===== config.mk =====
export PLATFORM = ihp-sg13g2
export DESIGN_NAME = arbitro_deserializador
export DESIGN_NICKNAME = d
export VERILOG_FILES = /design/src/rtl/arb_deser_pkg.sv /design/src/rtl/arbitro_deserializador_rr_arbiter.sv /design/src/rtl/arbitro_deserializador.sv
export SDC_FILE = /design/constraint.sdc
export NUM_CORES = 1
export LEC_CHECK = 0
export BUFFER_PORTS_ARGS = -buffer_cell sg13g2_buf_2
export CAP_MARGIN = 20
export CORE_MARGIN = 20
export CORE_UTILIZATION = 55
export CTS_CLUSTER_DIAMETER = 100
export DETAILED_ROUTE_END_ITERATION = 16
export PLACE_DENSITY_LB_ADDON = 0.05
export REMOVE_ABC_BUFFERS = 1
export SYNTH_ARGS = -nofsm -noshare
export SYNTH_HDL_FRONTEND = slang
export SYNTH_HIERARCHICAL = 1
export SYNTH_SLANG_ARGS = --single-unit

===== constraint.sdc =====
create_clock -name clock_100KHz -period 2.1 [get_ports clock_100KHz]
set_input_delay 0.42 -clock clock_100KHz [delete_from_list [all_inputs] [get_ports clock_100KHz]]
set_output_delay 0.42 -clock clock_100KHz [all_outputs]
set_load 0.1 [all_outputs]

===== src/rtl/arb_deser_pkg.sv =====
// rtl/arb_deser_pkg.sv - shared state type and constants for the deserializer arbiter
package arb_deser_pkg;

  typedef enum logic [2:0] {
    IDLE,
    START,
    SHIFT,
    WAIT_BUSY,
    WAIT_FREE
  } state_t;

  localparam int BYTE_W       = 8;
  localparam int START_CYCLES = 1;

endpackage


===== src/rtl/arbitro_deserializador_rr_arbiter.sv =====
// rtl/arbitro_deserializador_rr_arbiter.sv - combinational round-robin pick: first request after ptr
module rr_arbiter #(
  parameter  int N_REQ = 4,
  localparam int IW    = $clog2(N_REQ)
) (
  input  logic [N_REQ-1:0] req,
  input  logic [IW-1:0]    ptr,
  output logic [N_REQ-1:0] grant,
  output logic [IW-1:0]    grant_idx,
  output logic             any_req
);

  logic [IW-1:0] cand;
  logic          found;

  // Scan starts one past the last owner, so the last owner is examined last.
  always_comb begin
    grant     = '0;
    grant_idx = '0;
    found     = 1'b0;
    cand      = '0;
    for (int k = 1; k <= N_REQ; k++) begin
      cand = IW'((int'(ptr) + k) % N_REQ);
      if (!found && req[cand]) begin
        found       = 1'b1;
        grant[cand] = 1'b1;
        grant_idx   = cand;
      end
    end
  end

  assign any_req = |req;

endmodule


===== src/rtl/arbitro_deserializador.sv =====
// rtl/arbitro_deserializador.sv - round-robin sequencer feeding one serial deserializer from N_REQ producers
// Optional wait-state abort: ARB_DESER_TIMEOUT_EN
module arbitro_deserializador
  import arb_deser_pkg::*;
#(
  parameter  int N_REQ          = 4,
  parameter  int TIMEOUT_CYCLES = 64,
  localparam int IW             = $clog2(N_REQ)
) (
  input  logic                    clock_100KHz,
  input  logic                    reset,
  input  logic [N_REQ-1:0]        req_valid,
  input  logic [BYTE_W*N_REQ-1:0] req_data,
  output logic [N_REQ-1:0]        req_ready,
  output logic                    write_in,
  output logic                    data_in,
  input  logic                    status_out,
  output logic [IW-1:0]           grant_id,
  output logic                    busy,
  output logic                    timeout_err
);

  state_t            state, state_n;
  logic [2:0]        bit_cnt, bit_cnt_n, bit_nxt;
  logic [BYTE_W-1:0] shift_reg, shift_n;
  logic [IW-1:0]     rr_ptr, rr_ptr_n, grant_id_n;
  logic [N_REQ-1:0]  req_ready_n, arb_grant;
  logic [IW-1:0]     arb_idx;
  logic              arb_any, write_in_n, data_in_n;

  assign bit_nxt = bit_cnt + 3'd1;

  rr_arbiter #(.N_REQ(N_REQ)) u_rr_arbiter (
    .req       (req_valid),
    .ptr       (rr_ptr),
    .grant     (arb_grant),
    .grant_idx (arb_idx),
    .any_req   (arb_any)
  );

`ifdef ARB_DESER_TIMEOUT_EN
  localparam logic [7:0] WAIT_LAST = 8'(TIMEOUT_CYCLES - 1);
  logic [7:0] wait_cnt, wait_cnt_n;
  logic       timeout_n;
`endif

  // Next-state logic also computes the next value of every registered output.
  always_comb begin
    state_n     = state;
    bit_cnt_n   = bit_cnt;
    shift_n     = shift_reg;
    rr_ptr_n    = rr_ptr;
    grant_id_n  = grant_id;
    req_ready_n = '0;
    write_in_n  = 1'b0;
    data_in_n   = 1'b0;
`ifdef ARB_DESER_TIMEOUT_EN
    wait_cnt_n  = '0;
    timeout_n   = timeout_err;
`endif
    unique case (state)
      IDLE: begin
        if (arb_any && !status_out) begin
          state_n     = START;
          req_ready_n = arb_grant;
          grant_id_n  = arb_idx;
          write_in_n  = 1'b1;
          for (int i = 0; i < N_REQ; i++) begin
            if (arb_grant[i]) shift_n = req_data[BYTE_W*i +: BYTE_W];
          end
        end
      end
      START: begin
        state_n    = SHIFT;
        bit_cnt_n  = 3'd0;
        write_in_n = 1'b1;
        data_in_n  = shift_reg[0];
      end
      SHIFT: begin
        if (bit_cnt == 3'd7) begin
          state_n   = WAIT_BUSY;
          bit_cnt_n = 3'd0;
        end else begin
          bit_cnt_n  = bit_nxt;
          write_in_n = 1'b1;
          data_in_n  = shift_reg[bit_nxt];
        end
      end
      WAIT_BUSY: begin
        if (status_out) state_n = WAIT_FREE;
`ifdef ARB_DESER_TIMEOUT_EN
        else if (wait_cnt == WAIT_LAST) begin
          state_n   = IDLE;
          timeout_n = 1'b1;
          rr_ptr_n  = grant_id;
        end else wait_cnt_n = wait_cnt + 8'd1;
`endif
      end
      WAIT_FREE: begin
        if (!status_out) begin
          state_n  = IDLE;
          rr_ptr_n = grant_id;
        end
`ifdef ARB_DESER_TIMEOUT_EN
        else if (wait_cnt == WAIT_LAST) begin
          state_n   = IDLE;
          timeout_n = 1'b1;
          rr_ptr_n  = grant_id;
        end else wait_cnt_n = wait_cnt + 8'd1;
`endif
      end
      default: state_n = IDLE;
    endcase
  end

  always_ff @(posedge clock_100KHz) begin
    if (reset) begin
      state     <= IDLE;
      bit_cnt   <= 3'd0;
      shift_reg <= '0;
      rr_ptr    <= IW'(N_REQ - 1);
      grant_id  <= '0;
      req_ready <= '0;
      write_in  <= 1'b0;
      data_in   <= 1'b0;
      busy      <= 1'b0;
    end else begin
      state     <= state_n;
      bit_cnt   <= bit_cnt_n;
      shift_reg <= shift_n;
      rr_ptr    <= rr_ptr_n;
      grant_id  <= grant_id_n;
      req_ready <= req_ready_n;
      write_in  <= write_in_n;
      data_in   <= data_in_n;
      busy      <= (state_n != IDLE);
    end
  end

`ifdef ARB_DESER_TIMEOUT_EN
  always_ff @(posedge clock_100KHz) begin
    if (reset) begin
      wait_cnt    <= '0;
      timeout_err <= 1'b0;
    end else begin
      wait_cnt    <= wait_cnt_n;
      timeout_err <= timeout_n;
    end
  end
`else
  assign timeout_err = 1'b0;
`endif

endmodule


## Word level (Yosys, flattened, before mapping)

Index checks and enable logic that the tools add are counted.

| word-level totals | value |
|---|---|
| bits in registers | 25 |
| output and inout port bits | 10 |
| word-level logic and storage cells | 100 |

| cells by class | value |
|---|---|
| add/sub/neg operators | 5 |
| $lt $le $gt $ge | 9 |
| equality and inequality tests | 5 |
| muxes and demuxes | 45 |
| bitwise operators | 6 |
| reduce and logical (&&, ||, !) cells | 21 |

Operator list:

| cell | number |
|---|---|
| 8-bit 2-to-1 mux | 4 |
| 4-bit 2-to-1 mux | 4 |
| 1-bit 2-to-1 mux | 15 |
| 3-bit 2-to-1 mux | 5 |
| 3-bit one-hot mux with 5 select lines | 1 |
| 2-bit by 3-bit less-than comparator with 1-bit output (second input constant) | 4 |
| 4-bit OR | 3 |
| 1-bit binary-select mux with 2-bit select | 4 |
| 1-bit demux with 2-bit select | 4 |
| 2-bit by 1-bit greater-or-equal comparator with 1-bit output (second input constant) | 4 |
| 1-bit logical AND | 8 |
| 2-bit 2-to-1 mux | 4 |
| 3-bit by 2-bit equality test with 1-bit output (second input constant) | 2 |
| 3-bit equality test (second input constant) | 2 |
| 3-bit one-hot mux with 2 select lines | 1 |
| 2-bit by 1-bit adder with 2-bit output (second input constant) | 2 |
| 2-bit adder (second input constant) | 2 |
| 1-bit zero test | 4 |
| 3-bit by 4-bit less-than comparator with 1-bit output (second input constant) | 1 |
| 2-bit AND reduction | 2 |
| 4-bit nonzero test | 1 |
| 4-bit OR reduction | 1 |
| 3-bit by 1-bit adder with 3-bit output (second input constant) | 1 |
| 1-bit binary-select mux with 3-bit select | 1 |
| other kinds (9) | 11 |

## Longest topological paths before layout

Gate-level depths: netlist of the first run.

| depth | value |
|---|---|
| depth after elaboration | 17 |
| depth in mapped cells | 10 |
| mapped depth without buffers | 7 |

## By module

The synthesis of the first run kept the hierarchy.

By module, submodules not included:

| module | instances | cells each | area an instance (um^2) | sequential area each (um^2) |
|---|---|---|---|---|
| arbitro_deserializador | 1 | 178 | 2795.9 | 1224.7 |
| rr_arbiter | 1 | 30 | 283.0 | 0.0 |

## Worst setup path after synthesis of the first run

No wires, ideal clock.

| timing path | value |
|---|---|
| path kind | in2reg |
| start point | in req_valid[1] |
| end point | reg shift_reg[5] |
| library setup time | 0.138 ns |
| arrival | 1.310 ns |
| required time | 1.962 ns |
| slack | 0.652 ns |
| stages | 10 |
| cell sequence | nand2b_1 -> a21oi_1 -> o21ai_1 -> buf_8 -> or4_1 -> nand4_1 -> buf_4 -> buf_8 -> a21oi_2 -> a221oi_1 |

| between the ends | value |
|---|---|
| elaborated cells between the ends (all ways) | 31 |

RTL lines:

| what | RTL line | RTL |
|---|---|---|
| start, declared | arbitro_deserializador.sv:12 | `input logic [N_REQ-1:0] req_valid,` |
| 1-bit binary-select mux with 2-bit select | arbitro_deserializador_rr_arbiter.sv:24 | `if (!found && req[cand]) begin` |
| 1-bit 2-to-1 mux (implied by the code) | arbitro_deserializador_rr_arbiter.sv:24 |  |
| 1-bit 2-to-1 mux | arbitro_deserializador_rr_arbiter.sv:24 |  |
| 1-bit zero test | arbitro_deserializador_rr_arbiter.sv:24 |  |
| 1-bit logical AND | arbitro_deserializador_rr_arbiter.sv:24 |  |
| 1-bit 2-to-1 mux | arbitro_deserializador_rr_arbiter.sv:24 |  |
| 1-bit zero test | arbitro_deserializador_rr_arbiter.sv:24 |  |
| 1-bit logical AND | arbitro_deserializador_rr_arbiter.sv:24 |  |
| 1-bit 2-to-1 mux | arbitro_deserializador_rr_arbiter.sv:24 |  |
| 1-bit zero test | arbitro_deserializador_rr_arbiter.sv:24 |  |
| 1-bit logical AND | arbitro_deserializador_rr_arbiter.sv:24 |  |
| 4-bit 2-to-1 mux * | arbitro_deserializador_rr_arbiter.sv:24 |  |
| net arb_grant[3] | arbitro_deserializador.sv:27 | `logic [N_REQ-1:0] req_ready_n, arb_grant;` |
| 4-bit nonzero test (no source line) | -- |  |
| 3-bit AND reduction (no source line) | -- |  |
| end signal, assigned | arbitro_deserializador.sv:130 | `shift_reg <= shift_n;` |
| end, declared | arbitro_deserializador.sv:25 | `logic [BYTE_W-1:0] shift_reg, shift_n;` |

The timed path passes the listed nets; every way through them passes the cells marked *. The select of a mux whose other input is x is not followed.
A chain may end at the register's enable or synchronous reset.

## Worst setup path after layout of the first run

| timing path | value |
|---|---|
| start point | in req_valid[3] |
| end point | reg shift_reg[4] |

| between the ends | value |
|---|---|
| elaborated cells between the ends (all ways) | 31 |

RTL lines:

| what | RTL line |
|---|---|
| 1-bit binary-select mux with 2-bit select | arbitro_deserializador_rr_arbiter.sv:24 |
| 1-bit 2-to-1 mux (implied by the code) | arbitro_deserializador_rr_arbiter.sv:24 |
| 1-bit 2-to-1 mux | arbitro_deserializador_rr_arbiter.sv:24 |
| 1-bit zero test | arbitro_deserializador_rr_arbiter.sv:24 |
| 1-bit logical AND | arbitro_deserializador_rr_arbiter.sv:24 |
| 1-bit 2-to-1 mux | arbitro_deserializador_rr_arbiter.sv:24 |
| 1-bit zero test | arbitro_deserializador_rr_arbiter.sv:24 |
| 1-bit logical AND | arbitro_deserializador_rr_arbiter.sv:24 |
| 1-bit 2-to-1 mux | arbitro_deserializador_rr_arbiter.sv:24 |
| 1-bit zero test | arbitro_deserializador_rr_arbiter.sv:24 |
| 1-bit logical AND | arbitro_deserializador_rr_arbiter.sv:24 |
| 4-bit 2-to-1 mux * | arbitro_deserializador_rr_arbiter.sv:24 |
| net arb_grant[2] | arbitro_deserializador.sv:27 |
| 4-bit nonzero test (no source line) or 8-bit 2-to-1 mux (tied branches) | -- |
| 3-bit AND reduction (no source line) or 8-bit 2-to-1 mux (tied branches) | -- |

Marks and branches as above.

==> flow_summary.yaml, run 1 <==
worst_setup_path:
  endpoint_kind: "flop"
  worst_setup_path_start_kind: "input port"
  required_ns: 2.15
  cp.arrival_ns: 1.63
  crit_path_top_delay_cell: "nand4_1"
  rrSetupSlack_ns: 0.55
  max_stage_delay_ns: 0.23
  reg2reg_depth: 7
  path_max_fanout: 8
  critical_path.cell_chain: "buf_2, a21oi_1, nor2_1, nor3_1, or4_1, nand4_1, buf_1, a221oi_1"
  crit_type: "input port to flop"
final_layout:
  area_growth_syn_to_layout_pct: 17.9
  fill_cells: 291
  n_antenna_cell: 0
  nNetsFinal: 323
  drive_gt1_share_pct: 21.1
  largest_register_ffs: 8
timing:
  setup_ws_ns: 0.520
  relSlewSlack_pct: 90.3
  finClkSkew_ns: 0.00110
  setup_viol: 0
  worstMarginPinSlew_ns: 0.243
  fin_crit_ns: 1.58
  drv_fanout: 0
  fin_tns_setup_ns: 0
  slew_viol_final: 0
  rsz0062_at_grt: "false"
  worst_hold_slack_ns: 0.300
  min_period_over_period_pct: 75.2
  hold_viol: 0
  max_freq_ghz: 0.633
global_routing:
  grt_pass1_wl_um: 9280
  grt_antenna_before_repair: 0
  grt_max_degree: 9
  first_global_vias: 1591
  grt_use_total_pct: 6.25
  grt_remaining_overflow: 0
floorplan:
  ioPinCount: 49
  dieArea_sq_um: 13200
  die_w_um: 115
  start_util_pct: 57.6
  rows: 19
  core_sq_um: 5340
  tap_cells: 0
  dieHeight_um: 115
clocking:
  cts_buffer_depth: 2
  holdBufCountCts: 0
  cts_tree: "built"
  clk_pin_slew_ns: 0.05
  cts.sinks: 25
  cts_setup_buffers: 0
  ctsResizeCount: 0
  clk_latency_ns: 0.19
  clock-root-buffer: "buf_4"
  h-tree-depth: 2
  cts_buffers: 5
detailed_routing:
  wl_metal3_um: 2320
  drt-metal2-wl_um: 3430
  drt_iter0_markers: 48
  vias_per_cell: 5.64
  wl_metal4_um: 136
  first_pass_iters: 4
  route.detailed.drc: 0
  wl_per_cell_um: 20.7
  drt-total-wl_um: 5890
  ant_nets: 0
  vias: 1608
hold_path:
  min_delay_path_depth: 2
  hold_class: "flop to flop"
synthesis:
  synth_top_area_cell: "dfrbpq_1"
  netlist_instances: 208
  synth.area.top_cells: "dfrbpq_1 40%, a21oi_1 8.5%, mux2_1 6.5%"
  synth_top_area_share_pct: 39.8
  synth-seq-cells: 25
  yosysMostFrequentCell: "a21oi_1"
  ys_warn_count: 4
  avgSynthCellArea_sq_um: 14.8
  synth_area_sq_um: 3080
  ys_types: 33
  synth_seq_area_share_pct: 39.8
  ys.flop_type: "dfrbpq_1"
  synthTopCellsByCount: "29 x a21oi_1, 25 x dfrbpq_1, 24 x inv_1"
pwr:
  pwr-share-clk_pct: 18.7
  p_total_mw: 1.05
  ir_worst_vdd_v: 0.00309
  p_leak_nw: 120
  p_int_uw: 833
  p_seq_share_pct: 64.8
  switchingPower_uw: 221
  combPwrFrac_pct: 16.4
  p_sw_share_pct: 21.0
  p_per_area_nw_per_um2: 290
placement:
  dp_slack_ns: 0.322
  port_buffers: 47
  gp_congestion: 0.518
  dp_hpwl_um: 4830
job:
  cap_violations: 0
outcome:
  status: "complete, no violations"
## metal layers
layer	GRT usage [%]	vias to the layer above	part of all wire, %
Metal2	16.4	706	58
Metal4	0	0	2.3
Metal1	-	864	-
Metal3	9.44	38	39
Metal5	0	-	0
## cells by family after synthesis
group	synth area share [%]
flip-flops	39.8
other	0.471
multiplexers	6.48
AO/OA/AOI/OAI	21.7
buffers and inverters	12.3
AND/OR/NAND/NOR	19.3
## power by group through the flow
stage / combinational [mW] / clock [mW] / sequential [mW]
3_3_place_gp: 0.170 / 0 / 0.692
6_report: 0.173 / 0.197 / 0.683
2_1_floorplan: 0.0842 / 0 / 0.720
3_5_place_dp: 0.172 / 0 / 0.693
4_1_cts: 0.173 / 0.206 / 0.683
5_1_grt: 0.190 / 0.225 / 0.684
## layout make-up
type / count / area [sq um] / share of cell area (%)
multi-input cells: 140 / 1460 / 40.3
flip-flops and latches: 25 / 1220 / 33.7
repair buffers: 61 / 528 / 14.5
inverters: 25 / 138 / 3.80
clock buffers: 5 / 72.6 / 2.00
clock inverters: 3 / 16.3 / 0.450
tie cells: 26 / 189 / 5.20
## worst max-delay path, delay by kind of cell
| family | cells | cell delay (ns) |
|---|---|---|
| buffers and inverters | 2 | 0.30 |
| AND/OR/NAND/NOR | 4 | 0.64 |
| AO/OA/AOI/OAI | 2 | 0.26 |
## layout by cell type (no fill, tap or decap), types with 9 or more instances in the layout
| cell type | instances |
|---|---|
| buf_2 | 47 |
| a21oi_1 | 29 |
| inv_1 | 27 |
| dfrbpq_1 | 25 |
| tiehi | 25 |
| o21ai_1 | 19 |
| buf_1 | 14 |
| mux2_1 | 11 |
| a221oi_1 | 10 |
| nor2_1 | 9 |
## final timing paths
check | startpoint | end
hold reg to reg | shift_reg[0] | data_in
setup / recovery | req_valid[3] | shift_reg[4]
hold / removal | shift_reg[0] | data_in
setup reg to reg | rr_ptr[0] | shift_reg[4]
## stage by stage
step,util [%],instances,instance area [sq um]
floorplan,-,216,3010
global placement,66.3,277,3540
detailed placement,66.3,277,3540
CTS,67.9,285,3630
global route,67.9,285,3630
finish,67.9,285,3630
(Power assumes the default switching activity.)
==> run 2: changes to the inputs <==
--- a/config.mk
+++ b/config.mk
@@ -8,7 +8,7 @@
 export BUFFER_PORTS_ARGS = -buffer_cell sg13g2_buf_2
 export CAP_MARGIN = 20
 export CORE_MARGIN = 20
-export CORE_UTILIZATION = 55
+export CORE_UTILIZATION = 49
 export CTS_CLUSTER_DIAMETER = 100
 export DETAILED_ROUTE_END_ITERATION = 16
 export PLACE_DENSITY_LB_ADDON = 0.05
==> constraint.sdc (replaced) <==
create_clock -name clock_100KHz -period 1.45 [get_ports clock_100KHz]
set_input_delay 0.29 -clock clock_100KHz [delete_from_list [all_inputs] [get_ports clock_100KHz]]
set_output_delay 0.29 -clock clock_100KHz [all_outputs]
set_load 0.1 [all_outputs]
==> run 2 against run 1 <==
  * Worst setup slack worse by 0.39 ns
  * First-iteration DRC count grew to 2.9 times the previous value
  * Critical path depth stayed put
  * Hold slack worse by 0.016 ns
  * Non-clock buffer count is 5 higher
  * Power is 47% higher
  * Clock skew is 0.0030 ns higher
  * Global-route usage is 0.12 points lower
  * Via count is 1.9% lower
  * Sequential power is 45% higher
  * Clock-buffer cell count stayed put
  * Core utilization is 5.9 points lower
  * Critical endpoint is now shift_reg[7]
  * Largest power group unchanged
==> flow_summary.yaml, run 2 (same netlist as run 1, synthesis figures left out) <==
worst_setup_path:
  rrSetupSlack_ns: 0.13
  cp.arrival_ns: 1.39
  r2r-end: "shift_reg[7]"
  setup.worst_path.end: "shift_reg[7]"
  reg2reg_depth: 8
  path_max_fanout: 8
  r2r_start: "rr_ptr[0]"
  crit_type: "flop to flop"
  worst_setup_path_start_kind: "flop"
  required_ns: 1.52
  critPathLaunch: "rr_ptr[0]"
  endpoint_kind: "flop"
final_layout:
  nNetsFinal: 328
  layout_commonest_cell: "buf_2"
  largest_register_ffs: 8
  layout_common_cells: "49 x buf_2, 29 x a21oi_1, 27 x inv_1"
  stdcell_count: 290
  fin_area_sq_um: 3690
  drive_gt1_share_pct: 22.4
  area_growth_syn_to_layout_pct: 19.9
  final_util_pct: 62.0
  n_antenna_cell: 0
global_routing:
  grt_antenna_before_repair: 0
  grt_pass1_wl_um: 9850
  grt_remaining_overflow: 0
  grt_max_degree: 9
  grt_use_total_pct: 6.13
  first_global_vias: 1653
floorplan:
  ioPinCount: 49
  rows: 20
  dieHeight_um: 119
  dieArea_sq_um: 14200
  core_sq_um: 5950
  die_w_um: 119
  tap_cells: 0
  start_util_pct: 51.7
clocking:
  clk_latency_ns: 0.20
  clk_pin_slew_ns: 0.05
  cts_tree: "built"
  cts_buffer_depth: 2
  ctsResizeCount: 0
  holdBufCountCts: 0
  cts_setup_buffers: 0
  cts_buffers: 5
  h-tree-depth: 2
  clock-root-buffer: "buf_4"
  cts.sinks: 25
detailed_routing:
  wl_per_cell_um: 20.9
  ant_nets: 0
  first_pass_iters: 4
  route.detailed.drc: 0
  drt-total-wl_um: 6050
  vias_per_cell: 5.44
  drt_iter0_markers: 138
  vias: 1577
timing:
  max_freq_ghz: 0.756
  setup_viol: 0
  worst_hold_slack_ns: 0.284
  drv_fanout: 0
  rsz0062_at_grt: "false"
  finClkSkew_ns: 0.00412
  worstMarginPinSlew_ns: 0.221
  fin_tns_setup_ns: 0
  hold_viol: 0
  min_period_over_period_pct: 91.2
  relSlewSlack_pct: 91.2
  slew_viol_final: 0
  setup_ws_ns: 0.127
  fin_crit_ns: 1.32
job:
  cap_violations: 0
placement:
  dp_hpwl_um: 4930
  dp_slack_ns: 0.0128
  port_buffers: 47
  gp_congestion: 0.520
  dp_cells: 282
  placed_cell_area_sq_um: 3600
hold_path:
  min-delay-start: "reset"
  hold_class: "input port to flop"
pwr:
  ir_worst_vdd_v: 0.00293
  p_per_area_nw_per_um2: 419
  p_total_mw: 1.55
  p_leak_nw: 156
outcome:
  status: "complete, no violations"
## run 2: where the power goes
part | total, mW | internal, mW | switching, mW
clock | 0.299 | 0.134 | 0.164
sequential | 0.990 | 0.974 | 0.0163
combinational | 0.256 | 0.104 | 0.153
## run 2: layout make-up
| cell class | count | area (sq um) |
|---|---|---|
| Multi-Input combinational cell | 140 | 1460 |
| Timing Repair Buffer | 66 | 584 |
| Tie cell | 26 | 189 |
| Inverter | 25 | 138 |
| Fill cell | 337 | 2260 |
| Clock inverter | 3 | 16.3 |
| Clock buffer | 5 | 72.6 |
| Sequential cell | 25 | 1230 |
## run 2: layer usage
layer   global-route usage (%)  up-vias  part of all wire (%)  wire, um
Metal1                       -      872                     -         -
Metal2                    15.7      685                    56      3400
Metal3                    9.60       20                    42      2570
Metal4                       0        0                   1.4        85
Metal5                       0        -                     0         0
## run 2: how the worst min path moves through the flow
stage	to	cells past startpoint
CTS	bit_cnt[0]	2
global route	bit_cnt[0]	2
detailed placement	data_in	2
floorplan	data_in	2
finish	bit_cnt[0]	2
global placement	data_in	2
## run 2: worst max-delay path, stage by stage (launching register included)
cell	delay, ns
dfrbpq_2	0.22
nand2b_2	0.12
a21oi_1	0.07
o21ai_1	0.15
or4_1	0.12
nand4_1	0.18
buf_2	0.17
a21oi_1	0.09
a221oi_1	0.08
==> run 3: changes to the inputs <==
--- a/config.mk
+++ b/config.mk
@@ -11,6 +11,7 @@
 export CORE_UTILIZATION = 49
 export CTS_CLUSTER_DIAMETER = 100
 export DETAILED_ROUTE_END_ITERATION = 16
+export MAX_ROUTING_LAYER = Metal4
 export PLACE_DENSITY_LB_ADDON = 0.05
 export REMOVE_ABC_BUFFERS = 1
 export SYNTH_ARGS = -nofsm -noshare
==> run 3 against run 2 <==
  * Non-clock buffer count is 1 higher
  * Core utilization increased by 0.21 points
  * Maximum frequency is 1.5% lower
  * Power increased by 0.25%
  * Hold slack worse by 0.0028 ns
  * Global-route usage rose by 2.4 points
  * Critical path depth is 1 higher
  * Sequential cell count is the same
  * Clock skew decreased by 0.0012 ns
  * Clock-buffer cell count unchanged
  * Clock power is essentially flat
  * Sequential power hardly changed
  * Largest cell class unchanged
==> flow_summary.yaml, run 3 (same netlist as run 1, synthesis figures left out) <==
pwr:
  switchingPower_uw: 334
  p_sw_share_pct: 21.6
  pwr-share-clk_pct: 19.3
  p_leak_nw: 156
  p_per_area_nw_per_um2: 418
  p_int_mw: 1.21
  p_seq_share_pct: 63.9
  ir_worst_vdd_v: 0.00290
  combPwrFrac_pct: 16.8
final_layout:
  layout_commonest_cell: "buf_2"
  nNetsFinal: 329
  area_growth_syn_to_layout_pct: 20.3
  n_antenna_cell: 0
  final_util_pct: 62.2
  drive_gt1_share_pct: 22.3
  fin_area_sq_um: 3700
  largest_register_ffs: 8
  stdcell_count: 291
  layout_common_cells: "50 x buf_2, 29 x a21oi_1, 27 x inv_1"
detailed_routing:
  drt-total-wl_um: 6040
  vias_per_cell: 5.50
  vias: 1600
  ant_nets: 0
  route.detailed.drc: 0
  first_pass_iters: 4
  wl_per_cell_um: 20.7
  drt_iter0_markers: 166
worst_setup_path:
  cp.arrival_ns: 1.40
  crit_type: "flop to flop"
  endpoint_kind: "flop"
  path_max_fanout: 8
  worst_setup_path_start_kind: "flop"
  required_ns: 1.51
timing:
  finClkSkew_ns: 0.00289
  fin_crit_ns: 1.34
  slew_viol_final: 0
  drv_fanout: 0
  worstMarginPinSlew_ns: 0.221
  fin_tns_setup_ns: 0
  max_freq_ghz: 0.745
  min_period_over_period_pct: 92.6
  rsz0062_at_grt: "false"
  setup_viol: 0
  setup_ws_ns: 0.107
  hold_viol: 0
  relSlewSlack_pct: 91.2
clocking:
  clock-root-buffer: "buf_4"
  cts_tree: "built"
  cts.sinks: 25
  cts_buffer_depth: 2
  clk_latency_ns: 0.20
  cts_buffers: 5
  clk_pin_slew_ns: 0.05
  h-tree-depth: 2
  holdBufCountCts: 0
global_routing:
  grt_use_total_pct: 8.55
  grt_remaining_overflow: 0
  first_global_vias: 1674
  grt_antenna_before_repair: 0
  grt_pass1_wl_um: 9850
  grt_max_degree: 9
job:
  cap_violations: 0
floorplan:
  dieHeight_um: 119
  rows: 20
  tap_cells: 0
  die_w_um: 119
  dieArea_sq_um: 14200
  start_util_pct: 51.7
  core_sq_um: 5950
  ioPinCount: 49
placement:
  dp_slack_ns: 0.0128
  port_buffers: 47
  gp_congestion: 0.646
  dp_cells: 282
  dp_hpwl_um: 4930
  placed_cell_area_sq_um: 3600
hold_path:
  hold_class: "input port to flop"
outcome:
  status: "complete, no violations"
==> run 3: cell count changes in the layout (fill, tap and decap cells not counted) <==
cell      previous run  this run
buf_4                5         6
buf_2               49        50
buf_1               16        15
dfrbpq_2             2         0
dfrbpq_1            23        25
==> run 3: per-layer routing <==
| layer | track usage [%] | wire (um) | share of wire, % |
|---|---|---|---|
| Metal3 | 9.63 | 2570 | 43 |
| Metal2 | 15.7 | 3350 | 55 |
| Metal5 | - | 0 | 0 |
| Metal4 | 0 | 112 | 1.9 |
==> run 3: final cells by class <==
type | count | area (sq um)
fillers | 336 | 2250
multi-input cells | 140 | 1460
flip-flops and latches | 25 | 1220
repair buffers | 67 | 601
tie cells | 26 | 189
inverters | 25 | 138
clock buffers | 5 | 72.6
clock inverters | 3 | 16.3
==> run 3: worst max-delay path: stages, from the launching register on <==
cell	delay [ns]
dfrbpq_1	0.23
nand2b_2	0.15
a21oi_1	0.10
o21ai_1	0.10
or4_1	0.20
nand4_1	0.05
buf_2	0.09
buf_4	0.11
a21oi_1	0.04
a221oi_1	0.13
==> run 3: timing repair <==
action | CTS | global route
setup buffers | 0 | 1
setup endpoints to repair | 0 | 6
gates resized for setup | 0 | 2
==> run 3: final timing paths <==
check | start | to | slack (ns) | cells past startpoint
setup / recovery | rr_ptr[0] | shift_reg[7] | 0.11 | 9
hold / removal | reset | bit_cnt[0] | 0.28 | 2
setup reg to reg | rr_ptr[0] | shift_reg[7] | 0.11 | 9
hold reg to reg | shift_reg[0] | data_in | 0.30 | 2
==> run 3: metrics by stage <==
stage / power [mW] / hold WS [ns]
detailed placement: 1.26 / 0.292
floorplan: 1.16 / 0.266
global route: 1.61 / 0.282
global placement: 1.26 / 0.292
finish: 1.55 / 0.281
CTS: 1.56 / 0.272
==> run 3: power groups by stage <==
stage	combinational [mW]	sequential [mW]	clock (mW)
2_1_floorplan	0.122	1.04	0
3_3_place_gp	0.255	1.00	0
3_5_place_dp	0.256	1.00	0
4_1_cts	0.256	0.990	0.309
5_1_grt	0.286	0.992	0.331
6_report	0.260	0.990	0.299
